`src/rtl/bit_serial_subtractor_pkg.sv`:
```
// Shared types and defaults for the bit-serial subtractor: FSM state encoding
// and the default operand width.
package bit_serial_subtractor_pkg;

  localparam int WIDTH_DEFAULT = 8;

  // 2'd3 is unused; the FSM recovers from it to S_IDLE.
  typedef enum logic [1:0] {
    S_IDLE = 2'd0,
    S_RUN  = 2'd1,
    S_DONE = 2'd2
  } state_t;

endpackage

```
`src/rtl/bit_serial_subtractor_one_bit.sv`:
```
// One-bit full-subtractor cell: diff = a ^ b ^ b_in, with borrow out.
module one_bit_subtractor (
  input  logic a,
  input  logic b,
  input  logic b_in,
  output logic diff,
  output logic b_out
);

  assign diff  = a ^ b ^ b_in;
  assign b_out = (~a & b) | (~(a ^ b) & b_in);

endmodule

```
`src/rtl/bit_serial_subtractor.sv`:
```
// Bit-serial two's-complement subtractor (a - b - b_in, LSB first, WIDTH cycles).
// Optional signed-overflow output enabled by defining SERIAL_SUB_OVF_EN.
module bit_serial_subtractor
  import bit_serial_subtractor_pkg::*;
#(
  parameter int WIDTH = WIDTH_DEFAULT
) (
`ifdef SERIAL_SUB_OVF_EN
  output logic             ovf,
`endif
  input  logic             clk,
  input  logic             rst_n,
  input  logic             start_valid,
  output logic             start_ready,
  input  logic [WIDTH-1:0] a,
  input  logic [WIDTH-1:0] b,
  input  logic             b_in,
  output logic             done_valid,
  input  logic             done_ready,
  output logic [WIDTH-1:0] diff,
  output logic             b_out
);

  localparam int CW = $clog2(WIDTH);
  localparam logic [CW-1:0] CNT_LAST = CW'(WIDTH - 1);

  state_t           state_q, state_d;
  logic [WIDTH-1:0] a_sh_q, a_sh_d;
  logic [WIDTH-1:0] b_sh_q, b_sh_d;
  logic [WIDTH-1:0] res_sh_q, res_sh_d;
  logic             brw_q, brw_d;
  logic [CW-1:0]    cnt_q, cnt_d;
`ifdef SERIAL_SUB_OVF_EN
  logic             sbrw_q, sbrw_d;
`endif

  logic cell_d, cell_bo;

  one_bit_subtractor u_cell (
    .a     (a_sh_q[0]),
    .b     (b_sh_q[0]),
    .b_in  (brw_q),
    .diff  (cell_d),
    .b_out (cell_bo)
  );

  always_comb begin
    state_d  = state_q;
    a_sh_d   = a_sh_q;
    b_sh_d   = b_sh_q;
    res_sh_d = res_sh_q;
    brw_d    = brw_q;
    cnt_d    = cnt_q;
`ifdef SERIAL_SUB_OVF_EN
    sbrw_d   = sbrw_q;
`endif
    case (state_q)
      S_IDLE: begin
        if (start_valid) begin
          a_sh_d  = a;
          b_sh_d  = b;
          brw_d   = b_in;
          cnt_d   = '0;
          state_d = S_RUN;
        end
      end
      S_RUN: begin
        a_sh_d   = a_sh_q >> 1;
        b_sh_d   = b_sh_q >> 1;
        res_sh_d = {cell_d, res_sh_q[WIDTH-1:1]};
        brw_d    = cell_bo;
        cnt_d    = cnt_q + CW'(1);
        if (cnt_q == CNT_LAST) begin
`ifdef SERIAL_SUB_OVF_EN
          // Borrow entering the sign-bit cell, for the overflow test.
          sbrw_d  = brw_q;
`endif
          state_d = S_DONE;
        end
      end
      S_DONE: begin
        if (done_ready) state_d = S_IDLE;
      end
      default: state_d = S_IDLE;
    endcase
  end

  always_ff @(posedge clk or negedge rst_n) begin
    if (!rst_n) begin
      state_q  <= S_IDLE;
      a_sh_q   <= '0;
      b_sh_q   <= '0;
      res_sh_q <= '0;
      brw_q    <= 1'b0;
      cnt_q    <= '0;
`ifdef SERIAL_SUB_OVF_EN
      sbrw_q   <= 1'b0;
`endif
    end else begin
      state_q  <= state_d;
      a_sh_q   <= a_sh_d;
      b_sh_q   <= b_sh_d;
      res_sh_q <= res_sh_d;
      brw_q    <= brw_d;
      cnt_q    <= cnt_d;
`ifdef SERIAL_SUB_OVF_EN
      sbrw_q   <= sbrw_d;
`endif
    end
  end

  assign start_ready = (state_q == S_IDLE);
  assign done_valid  = (state_q == S_DONE);
  assign diff        = res_sh_q;
  assign b_out       = brw_q;
`ifdef SERIAL_SUB_OVF_EN
  assign ovf         = sbrw_q ^ brw_q;
`endif

endmodule

```
`config.mk`:
```
export PLATFORM = asap7
export DESIGN_NAME = bit_serial_subtractor
export DESIGN_NICKNAME = d
export VERILOG_FILES = /design/src/rtl/bit_serial_subtractor_pkg.sv /design/src/rtl/bit_serial_subtractor_one_bit.sv /design/src/rtl/bit_serial_subtractor.sv
export SDC_FILE = /design/constraint.sdc
export NUM_CORES = 1
export LEC_CHECK = 0
export BUFFER_PORTS_ARGS = -buffer_cell BUFx2_ASAP7_75t_R
export CAP_MARGIN = 30
export CORE_ASPECT_RATIO = 0.8
export CORE_MARGIN = 2
export CORE_UTILIZATION = 60
export CORNER = BC
export CTS_CLUSTER_SIZE = 16
export DETAILED_ROUTE_END_ITERATION = 10
export GPL_TIMING_DRIVEN = 1
export PLACE_DENSITY = 0.86
export SLEW_MARGIN = 5
export SYNTH_ARGS = -nofsm -noshare
export SYNTH_HDL_FRONTEND = slang
export SYNTH_SLANG_ARGS = --single-unit
```
`constraint.sdc`:
```
# times in ps, capacitances in fF
create_clock -name clk -period 240 [get_ports clk]
set_input_delay 12 -clock clk [delete_from_list [all_inputs] [get_ports clk]]
set_output_delay 12 -clock clk [all_outputs]
set_load 0.5 [all_outputs]
```
# After elaboration in Yosys (flattened, before gate mapping)

Index checks and enable logic that the tools add are counted.

Input port bits: 21
Logic and storage cells: 36
Output and inout port bits: 11
Register bits after elaboration: 30

Add/subtract/negate cells: 1
Bitwise gates (word level): 7
Reductions and logical operators: 4
Multiplexer cells: 12
Eq/ne operators: 6

Operators with widths:

| kind                  | count |
|---|---|
| $pmux W8 S2           | 2 |
| $mux W8               | 2 |
| $mux W2               | 3 |
| $pmux W2 S3           | 1 |
| $pmux W3 S2           | 1 |
| $ne A2 B2 Y1 const B  | 2 |
| $add A3 B1 Y3 const B | 1 |
| $eq A3 B3 Y1 const B  | 1 |
| $mux W3               | 1 |
| $reduce_and A3 Y1     | 1 |
| $and A1 B1 Y1         | 2 |
| $eq A2 B1 Y1 const B  | 1 |
| $eq A2 B2 Y1 const B  | 1 |
| $logic_not A2 Y1      | 1 |
| $ne A2 B1 Y1 const B  | 1 |
| $not A1 Y1            | 2 |
| $pmux W1 S2           | 1 |
| $reduce_and A2 Y1     | 1 |
| $reduce_bool A2 Y1    | 1 |
| $xor A1 B1 Y1         | 2 |
| $mux W1               | 1 |
| $or A1 B1 Y1          | 1 |

# Depth between registers and ports, before layout

Gate-level depths: netlist of run 1.

Depth after elaboration: 5
Depth in mapped cells: 6
Gate-level depth less buffers: 5

# Cells and area by module

Synthesis of run 1 repeated with hierarchy kept, for this count alone.

Cell total of the unflattened synthesis: 138
Area total of the unflattened synthesis: 21.491 sq um

By module, submodules not included:

| module                | sequential area each (sq um) | area an instance (sq um) | times used | cells each |
|---|---|---|---|---|
| bit_serial_subtractor | 11.372                       | 21.141                   | 1          | 135 |
| one_bit_subtractor    | 0.000                        | 0.350                    | 1          | 3 |

# Worst setup path before layout of run 1

No wires, ideal clock.

Path type: register -> register
Start: reg state_q[0]
End: reg brw_q, in the netlist b_out
Cell stages (with the launch flop): 6
Slack: 87.0 ps
Required time: 225.0 ps
Library setup time: 15.0 ps
Path buffers: 2
Arrival: 138.0 ps
Path through: DFFASRHQNx1 -> BUFx6f -> BUFx3 -> OR3x1 -> OA211x2 -> AOI21x1

Word-level cells in the longest chain between the ends: 3
Elaborated cells between the ends (all ways): 6

RTL lines:

| what                                                                | RTL line                     | text |
|---|---|---|
| start, declared                                                     | bit_serial_subtractor.sv:27  | `state_t state_q, state_d;` |
| start signal, assigned                                              | bit_serial_subtractor.sv:100 | `state_q <= state_d;` |
| $eq A2 B1 Y1 / $logic_not A2 Y1 (equally long branches)             | bit_serial_subtractor.sv:57  | `case (state_q)` |
| $reduce_bool A2 Y1 (no line) / $ne A2 B2 Y1 (equally long branches) | -                            |  |
| $reduce_and A2 Y1 (no line)                                         | -                            |  |
| end signal, assigned                                                | bit_serial_subtractor.sv:104 | `brw_q <= brw_d;` |
| end, declared                                                       | bit_serial_subtractor.sv:31  | `logic brw_q, brw_d;` |

Several ways; a longest one is shown, not always the timed one.
A chain may end at the register's enable or synchronous reset.

# Final worst setup path of run 1

Start: reg state_q[1]
End: reg b_sh_q[3]

Word-level cells in the longest chain between the ends: 3
Elaborated cells between the ends (all ways): 6

RTL lines:

| what                                                                | RTL line                     | text |
|---|---|---|
| $eq A2 B1 Y1 / $logic_not A2 Y1 (equally long branches)             | bit_serial_subtractor.sv:57  |  |
| $reduce_bool A2 Y1 (no line) / $ne A2 B2 Y1 (equally long branches) | -                            |  |
| $reduce_and A2 Y1 (no line)                                         | -                            |  |
| end signal, assigned                                                | bit_serial_subtractor.sv:102 | `b_sh_q <= b_sh_d;` |
| end, declared                                                       | bit_serial_subtractor.sv:29  | `logic [WIDTH-1:0] b_sh_q, b_sh_d;` |

Several ways; a longest one is shown, not always the timed one.

==> metrics.md, run 1 <==
| Metric | Value |
|---|---|
| Synth Flop Type | DFFASRHQNx1 |
| Synth top area share | 49.5% |
| Period utilisation layout | 88.3% |
| Post-route cell area | 28.9 sq um |
| Required @ worst endpoint | 264 ps |
| Initial Utilization | 65.3% |
| Post-route minimum period | 212 ps |
| Num rows | 19 |
| Crit path kind | flop to flop |
| Top post-synthesis cells by area | DFFASRHQNx1, OR3x1, AOI21x1 |
| IO Port Bufs | 31 |
| Worst slew pin tran | 95.7 ps |
| Syn. warnings | 1 |
| Setup Skew | 2.59 ps |
| Register area | 11.4 sq um |
| Vias/cell | 6.23 |
| Post-CTS setup buffer count | 0 |
| Setup TNS | 0 ps |
| Hold Crit Depth | 4 |
| Antenna diodes | 0 |
| WL M4 | 47 um |
| Gr usage total | 5.44% |
| First-pass GRT wire length | 738 um |
| WL final | 445 um |
| Area after DPL | 26.5 sq um |
| Largest net degree at the start of global routing | 31 |
| Synthesis-stage register bit count | 30 |
| Num CTS Buffers | 5 |
| Leak | 13.4 nW |
| Post-Synthesis Cells | 158 |
| Slew Limit Fails | 0 |
| DRT M2 WL | 159 um |
| I/O pins | 32 |
| RePlAce Congestion | 0.545 |
| Layout area overhead | 26.0% |
| Fill cells | 164 |
| Hold_buf cts | 15 |
| R2R cell count | 4 |
| Post-route ant nets | 0 |
| Die area | 104 sq um |
| Area of the multi-input gates | 8.69 sq um |
| Mapped cell area | 23.0 sq um |
| Iteration count of the initial detailed-routing pass | 4 |
| Avg Inst Size Synth | 0.145 sq um |
| WL M3 | 212 um |
| Htree depth | 2 |
| Dpl hpwl | 323 um |
| Clock transition at the registers of the reported paths | 21 ps |
| Yosys cell types | 24 |
| Post-route DRC | 0 |
| Crit path max fanout | 25 |
| CTS Root Cell | BUFx2 |
| Startpoint types | flop |
| Worst-Skew Late Latency | 37 ps |
| VDD IR max | 9430 uV |
| Clk buf depth | 2 |
| Post-synth ARST share | 100% |
| Max-slew headroom | 70.1% |
| Routed vias | 1727 |
| Commonest cells in the netlist | DFFASRHQNx1, INVx1, OR3x1 |
| Register area share after synthesis | 49.5% |
| Status | complete, no violations |
| Final worst setup slack | 28.1 ps |
| Resized cells post-CTS | 0 |
| TritonCTS clock tree | done |
| # nets final | 260 |
| Class of the worst hold path | input port to flop |
| Core ar. | 35.2 sq um |
| Wirelength per Cell | 1.61 um |
| Final setup vio count | 0 |
| Power Density | 37500 mW/mm^2 |
| Final number of hold-violating endpoints | 0 |
| RSZ-0062 raised after global routing | false |
| Share of layout cells above drive strength 1 | 39.7% |
| Global route overflow | 0 |
| MaxCap Viol Count | 0 |
| # clock sinks | 30 |
| Area leader, netlist | DFFASRHQNx1 |
| CP Data Arrival Time | 236 ps |
| Worst hold margin | 0.586 ps |
| Number of DRC violations after detailed-routing iteration 0 | 85 |
| Crit path capture type | flop |
| Fmax | 4.72 GHz |
| Vias in the first global route | 1591 |
| DP Worst Slack | 41.7 ps |
| Die Y | 9.53 um |
| Die Span X | 10.9 um |
==> logic make-up (layout without fill, tap and decap cells) <==
kind of cell,after synthesis,count (layout),share of synthesized area (%)
fa+ha+maj,1,1,0.888
buf+inv,43,95,12.5
other cells,1,30,0.190
compound gates,49,49,23.9
simple gates,34,34,13.0
flops,30,30,49.5
==> stage by stage <==
step	utilization, %	total power [W]	cells
2_1_floorplan	-	0.000881	187
3_3_place_gp	75.4	0.000924	248
3_5_place_dp	75.4	0.000936	248
4_1_cts	81.0	0.00109	271
5_1_grt	82.3	0.00112	277
6_report	82.3	0.00109	277
==> placed cells by master, fill, tap and decap left out, drive strengths merged, types with 2 or more instances in the layout <==
cell        n
OA21        9
AND2        4
BUF        63
AND3        3
TIEHI      30
INV        32
AO22        2
OR3        25
OA211      15
AO21        4
AOI21      17
DFFASRHQN  30
==> sequential cells by signal (all words and copies together) (netlist names) <==
name and flops:
b_sh_q 8, a_sh_q 8, state_q 2, diff 8, b_out 1, cnt_q 3
==> final cells by class <==
| type | count | share of cell area [%] |
|---|---|---|
| Timing Repair Buffer | 55 | 14.0 |
| Multi-Input combinational cell | 84 | 30.0 |
| Tap cell | 38 | 3.83 |
| Tie cell | 30 | 4.53 |
| Inverter | 32 | 5.24 |
| Sequential cell | 30 | 39.3 |
| Clock buffer | 8 | 3.07 |
==> path summary, 6_finish.rpt <==
kind	to	slack, ps	startpoint
setup / recovery	b_sh_q[3]	28	state_q[1]
hold / removal	a_sh_q[5]	0.6	a[5]
setup reg to reg	b_sh_q[3]	28	state_q[1]
hold reg to reg	a_sh_q[2]	39	a_sh_q[2]
max in group asynchronous	a_sh_q[5]	208	rst_n
min in group asynchronous	cnt_q[2]	8	rst_n
==> power by group <==
part	total, W	leakage, nW	switching [W]	internal (W)
combinational	0.000550	9.19	0.000250	0.000300
clock	0.000148	0.674	0.0000645	0.0000838
sequential	0.000387	3.49	0.0000676	0.000319
==> worst max-delay path, stage by stage, from the launching register on <==
cell	delay, ps
DFFASRHQNx1	76
INVx8	17
AO21x1	47
BUFx3	35
AOI21x1	11
==> layer usage <==
layer	vias up	GRT usage (%)	share of wire (%)
M5	0	2.61	5.8
M6	0	0	0
M4	26	2.39	11
M3	121	9.90	48
M7	-	0	0
M1	653	-	-
M2	927	11.9	36
Power figures use the tool's default switching activity.
==> inputs of run 2 (changes only) <==
--- a/config.mk
+++ b/config.mk
@@ -11,3 +11,3 @@
 export CORE_MARGIN = 2
-export CORE_UTILIZATION = 60
+export CORE_UTILIZATION = 59
 export CORNER = BC
@@ -16,3 +16,3 @@
 export GPL_TIMING_DRIVEN = 1
-export PLACE_DENSITY = 0.86
+export PLACE_DENSITY = 0.85
 export SLEW_MARGIN = 5
@@ -20,2 +20,4 @@
 export SYNTH_HDL_FRONTEND = slang
+export SYNTH_HIERARCHICAL = 1
+export SYNTH_MINIMUM_KEEP_SIZE = 0
 export SYNTH_SLANG_ARGS = --single-unit
--- a/constraint.sdc
+++ b/constraint.sdc
@@ -4,2 +4,2 @@
 set_output_delay 12 -clock clk [all_outputs]
-set_load 0.5 [all_outputs]
+set_load 5 [all_outputs]
==> metrics.md, run 2 <==
| Metric | Value |
|---|---|
| Global route overflow | 0 (unchanged) |
| Clock transition at the registers of the reported paths | 20 ps (about the same) |
| Power Density | 33400 mW/mm^2 (-11%) |
| Vias/cell | 6.28 (+0.66%) |
| Commonest non-fill, non-tap cell in the layout | BUFx2 |
| Share of layout cells above drive strength 1 | 35.4% (-4.3 points) |
| Register area share after synthesis | 52.9% (+3.4 points) |
| Clk buf depth | 2 (unchanged) |
| GRT M4 Usage | 2.32% (-0.067 points) |
| DP Worst Slack | 70.9 ps (+29.2 ps) |
| Fill cells | 153 (-6.7%) |
| Htree depth | 2 (unchanged) |
| Post-route insts no fill | 261 (-5.8%) |
| I/O pins | 32 (unchanged) |
| Avg Inst Size Synth | 0.156 sq um (+7.1%) |
| Crit path max fanout | 12 (-52%) |
| Gr usage total | 5.39% (-0.051 points) |
| Placed Instances | 229 (-7.7%) |
| CTS Root Cell | BUFx2 |
| M2 GRT Util | 11.4% (-0.49 points) |
| Slew Limit Fails | 0 (unchanged) |
| Critical Path, Cell by Cell | INVx1 -> AND2x2 -> BUFx2 |
| Area leader, netlist | DFFASRHQNx1 |
| Post-route DRC | 0 (unchanged) |
| Vias in the first global route | 1494 (-6.1%) |
| Largest net degree at the start of global routing | 31 (unchanged) |
| # nets final | 244 (-6.2%) |
| Number of DRC violations after detailed-routing iteration 0 | 52 (-39%) |
| Post-route ant nets | 0 (unchanged) |
| Synth top area share | 52.9% (+3.4 points) |
| WL final | 427 um (-4.0%) |
| Class of the worst hold path | input port to flop |
| Worst hold margin | 9.95 ps (+9.37 ps) |
| Synth Flop Type | DFFASRHQNx1 |
| Core Util, Final | 82.1% (-0.15 points) |
| GRT busiest layer | M2 |
| Final worst setup slack | 43.4 ps (+15.2 ps) |
| Leak | 11.5 nW (-14%) |
| Wirelength per Cell | 1.64 um (+1.8%) |
| Post-Synthesis Cells | 138 (-13%) |
| Iteration count of the initial detailed-routing pass | 2 (-2) |
| Routed vias | 1638 (-5.2%) |
| Startpoint types | flop |
| Post-route minimum period | 197 ps (-15.2 ps) |
| Yosys cell types | 21 (-13%) |
| Most frequent cells in the layout | BUFx2, AO22x1, DFFASRHQNx1, TIEHIx1, INVx1 |
| Final setup vio count | 0 (unchanged) |
| IO Port Bufs | 31 (unchanged) |
| Most frequent cell after synthesis | AO22x1 |
| First-pass GRT wire length | 695 um (-5.8%) |
| Required @ worst endpoint | 228 ps (-36 ps) |
| Die area | 101 sq um (-3.0%) |
| Crit path capture type | output port |
| Layout area overhead | 30.2% |
| Slowest stage cell, crit path | DFFASRHQNx1 |
| Dpl hpwl | 302 um (-6.7%) |
| Crit-path max cell delay | 69 ps (-7 ps) |
| Fmax | 5.09 GHz (+7.7%) |
| Synthesis-stage register bit count | 30 (unchanged) |
| Top post-synthesis cells by area | DFFASRHQNx1, AO22x1, INVx1 |
| Setup Skew | 2.30 ps (-0.288 ps) |
| CP Data Arrival Time | 185 ps (-51 ps) |
| RSZ-0062 raised after global routing | false |
| Area of the multi-input gates | 7.68 sq um (-12%) |
| VDD IR max | 6890 uV (-27%) |
| Die Y | 9.40 um (-1.4%) |
| Syn. warnings | 33 (+32) |
| MaxCap Viol Count | 0 (unchanged) |
| RePlAce Congestion | 0.501 (-8.0%) |
| Mapped cell area | 21.5 sq um (-6.5%) |
| # clock sinks | 30 (unchanged) |
| Status | complete, no violations |
| Max-slew headroom | 69.3% (-0.80 points) |
| Antenna diodes | 0 (unchanged) |
| TritonCTS clock tree | done |
| Worst slew pin tran | 98.3 ps (+2.57 ps) |
| Num CTS Buffers | 5 (unchanged) |
| Die Span X | 10.7 um (-1.6%) |
| GR Util M3 | 10.3% (+0.38 points) |
| CP top delay family | flip-flops |
| Period utilisation layout | 81.9% (-6.3 points) |
| Crit path kind | flop to output port |
| Initial Utilization | 63.1% (-2.2 points) |
| Num rows | 19 (unchanged) |
| Setup TNS | 0 ps (unchanged) |
| Register area | 11.4 sq um (unchanged) |
| Post-synth ARST share | 100% (unchanged) |
| Commonest cells in the netlist | AO22x1, DFFASRHQNx1, INVx1 |
| Final number of hold-violating endpoints | 0 (unchanged) |
| Core ar. | 34.1 sq um (-3.1%) |
| CP bufs+invs | 2 (unchanged) |
| Worst-Skew Late Latency | 36 ps (about the same) |
[run 2: area by class of cell]
type | count | share of cell area [%]
repair buffers | 57 | 15.0
tie cells | 30 | 4.69
clock buffers | 8 | 3.18
well taps | 38 | 3.96
flip-flops and latches | 30 | 40.6
multi-input cells | 67 | 27.5
inverters | 31 | 5.11
[run 2: worst reg2reg max path, delay by kind of cell (launching register included)]
kind	cells	stage delay (ps)
flip-flops	1	69
AO/OA/AOI/OAI	2	59
AND/OR/NAND/NOR	1	31
[run 2: worst paths after layout]
check                      cells past startpoint  slack, ps  startpoint    endpoint
min                                            4         10        b[6]   b_sh_q[6]
min in group asynchronous                      3         11       rst_n     diff[0]
min reg2reg                                    1         40    cnt_q[2]    cnt_q[2]
max reg2reg                                    3         68  state_q[1]    cnt_q[2]
max in group asynchronous                      4        179       rst_n   b_sh_q[3]
max                                            3         43  state_q[1]  done_valid
[run 2: cells by family after synthesis]
| family | count (synthesis) | share of synthesized area [%] |
|---|---|---|
| compound gates | 47 | 26.8 |
| fa+ha+maj | 1 | 0.950 |
| buf+inv | 40 | 11.1 |
| flops | 30 | 52.9 |
| other cells | 1 | 0.204 |
| simple gates | 19 | 8.01 |
[run 2: report_power, final]
group	switching [W]	internal, W	leakage (nW)	total (W)
clock	0.0000629	0.0000838	0.674	0.000147
combinational	0.000245	0.000209	7.44	0.000454
sequential	0.0000376	0.000296	3.40	0.000334
total	0.000346	0.000589	11.5	0.000935
[run 2: metrics by stage]
step	total power [W]	instance area, sq um
6_report	0.000935	28.0
5_1_grt	0.000962	28.0
4_1_cts	0.000935	27.9
3_5_place_dp	0.000782	25.3
3_3_place_gp	0.000772	25.3
2_1_floorplan	0.000730	22.8
[run 2: per-layer routing]
layer	part of all wire [%]	routed length [um]
M2	34	144
M3	48	207
M4	11	46
M5	6.8	29
M6	0	0
M7	0	0
[run 2: repair_timing]
item	4_1_cts	5_1_grt
resized for setup	0	0
hold buffers	23	1
hold endpoints to repair	48	1
endpoints found under the setup margin	0	0
setup buffers	0	0
==> inputs of run 3 (changes only) <==
- CORE_UTILIZATION: 59 -> 50
- PLACE_DENSITY: 0.85 -> 0.77
- clock period: 240 -> 160 ps (I/O delays scaled with it)
==> metrics.md, run 3 (synthesis gave the netlist of run 2 again) <==
| Metric | Value |
|---|---|
| Clk buf depth | 2 (unchanged) |
| Area of the multi-input gates | 7.68 sq um (unchanged) |
| Iteration count of the initial detailed-routing pass | 2 (unchanged) |
| Class of the worst hold path | input port to flop |
| DP Worst Slack | 18.3 ps (-52.6 ps) |
| Num rows | 21 (+2) |
| Register area | 11.4 sq um (unchanged) |
| Period utilisation layout | 96.4% |
| Tot Pwr | 0.00144 W (+54%) |
| # clock sinks | 30 (unchanged) |
| Clock transition at the registers of the reported paths | 21 ps (about the same) |
| RePlAce Congestion | 0.540 (+7.8%) |
| Final worst setup slack | 5.74 ps (-37.6 ps) |
| CTS Root Cell | BUFx2 |
| Max-slew headroom | 74.3% (+5.0 points) |
| I/O pins | 32 (unchanged) |
| Most frequent cells in the layout | BUFx2, AO22x1, DFFASRHQNx1, TIEHIx1, INVx1 |
| Share of layout cells above drive strength 1 | 38.1% (+2.7 points) |
| Vias/cell | 5.94 (-5.3%) |
| Commonest non-fill, non-tap cell in the layout | BUFx2 |
| Initial Utilization | 52.4% (-11 points) |
| CP bufs+invs | 2 (unchanged) |
| Setup TNS | 0 ps (unchanged) |
| MaxCap Viol Count | 0 (unchanged) |
| Setup Skew | 3.18 ps (+0.883 ps) |
| Post-route DRC | 0 (unchanged) |
| Status | complete, no violations |
| Critical Path, Cell by Cell | BUFx3 -> AND2x2 -> BUFx2 |
| Final number of hold-violating endpoints | 0 (unchanged) |
| Core ar. | 41.0 sq um (+20%) |
| Core Util, Final | 70.5% (-12 points) |
| Routed vias | 1622 (-0.98%) |
| Global route overflow | 0 (unchanged) |
| Gr usage total | 4.99% (-0.40 points) |
| Largest net degree at the start of global routing | 26 (-16%) |
| Antenna diodes | 0 (unchanged) |
| Worst slew pin tran | 82.4 ps (-15.9 ps) |
| TritonCTS clock tree | done |
| VDD IR max | 12700 uV (+84%) |
| Fmax | 6.48 GHz |
| First-pass GRT wire length | 720 um (+3.6%) |
| # nets final | 253 (+3.7%) |
| Crit path max fanout | 11 (-1) |
| Vias in the first global route | 1572 (+5.2%) |
| Slowest stage cell, crit path | DFFASRHQNx1 |
| Fill cells | 215 (+41%) |
| Die Y | 9.86 um (+4.9%) |
| Leak | 12.6 nW (+9.3%) |
| Power Density | 49800 mW/mm^2 (+49%) |
| Num CTS Buffers | 5 (unchanged) |
| CP top delay family | flip-flops |
| WL final | 449 um (+5.2%) |
| Final setup vio count | 0 (unchanged) |
| Post-route ant nets | 0 (unchanged) |
| Crit path kind | flop to output port |
| Number of DRC violations after detailed-routing iteration 0 | 61 (+17%) |
| Htree depth | 2 (unchanged) |
| Die area | 112 sq um (+11%) |
| Post-route minimum period | 154 ps |
| Die Span X | 11.3 um (+5.4%) |
| Wirelength per Cell | 1.64 um (+0.53%) |
| IO Port Bufs | 31 (unchanged) |
| RSZ-0062 raised after global routing | false |
| Layout area overhead | 34.6% |
| Required @ worst endpoint | 152 ps (-76 ps) |
| CP Data Arrival Time | 146 ps (-38 ps) |
| Crit path capture type | output port |
| Slew Limit Fails | 0 (unchanged) |
| Worst-Skew Late Latency | 36 ps (about the same) |
| Startpoint types | flop |
| Dpl hpwl | 318 um (+5.4%) |
| Crit-path max cell delay | 48 ps (-20 ps) |
run 3: power by group:
group          leakage [nW]  internal, W  switching (W)  total (W)
Sequential             3.40     0.000444      0.0000528   0.000497
Clock                 0.674     0.000126      0.0000950   0.000221
Combinational          8.51     0.000340       0.000382   0.000721
Total                  12.6     0.000910       0.000529    0.00144
run 3: cell type report:
type	count	area share, %
well taps	42	4.23
inverters	31	4.99
tie cells	30	4.54
multi-input cells	67	26.6
clock buffers	7	2.87
repair buffers	66	17.5
flip-flops and latches	30	39.3
run 3: per-layer routing:
layer  vias to the layer above  wire (um)  share of wire [%]  GRT usage [%]
M3                         104        238                 53           10.3
M7                           -          0                  0              0
M5                           0         20                4.5           1.87
M4                          29         41                9.1           2.05
M6                           0          0                  0              0
M1                         621          -                  -              -
M2                         868        148                 33           10.1
run 3: stage by stage:
stage / cell area (sq um) / hold slack (ps) / cells
after floorplan: 22.8 / -8.90 / 167
after global placement: 25.8 / 25.2 / 236
after detailed placement: 25.8 / 25.3 / 236
after CTS: 28.8 / 5.21 / 271
after global routing: 28.9 / 3.82 / 273
final: 28.9 / 5.76 / 273
run 3: final timing paths:
| path | startpoint | cells after the start | to | slack, ps |
|---|---|---|---|---|
| max | state_q[0] | 3 | start_ready | 6 |
| min | a[0] | 4 | a_sh_q[0] | 6 |
| max reg2reg | state_q[1] | 5 | diff[7] | 6 |
| min reg2reg | cnt_q[2] | 1 | cnt_q[2] | 40 |
| max in group asynchronous | rst_n | 5 | state_q[1] | 110 |
| min in group asynchronous | rst_n | 5 | diff[4] | 13 |
run 3: what timing repair did:
item	in CTS	in global routing
endpoints found under the hold margin	48	0
gates resized for setup	1	0
setup endpoints to repair	1	1
hold buffers	26	0
setup buffers	2	2
run 3: worst reg2reg max path, stage by stage, from the launching register on:
cell and delay [ps]:
DFFASRHQNx1 53, BUFx3 19, BUFx6f 16, AND2x2 32, NOR2x1 11, AO21x1 12
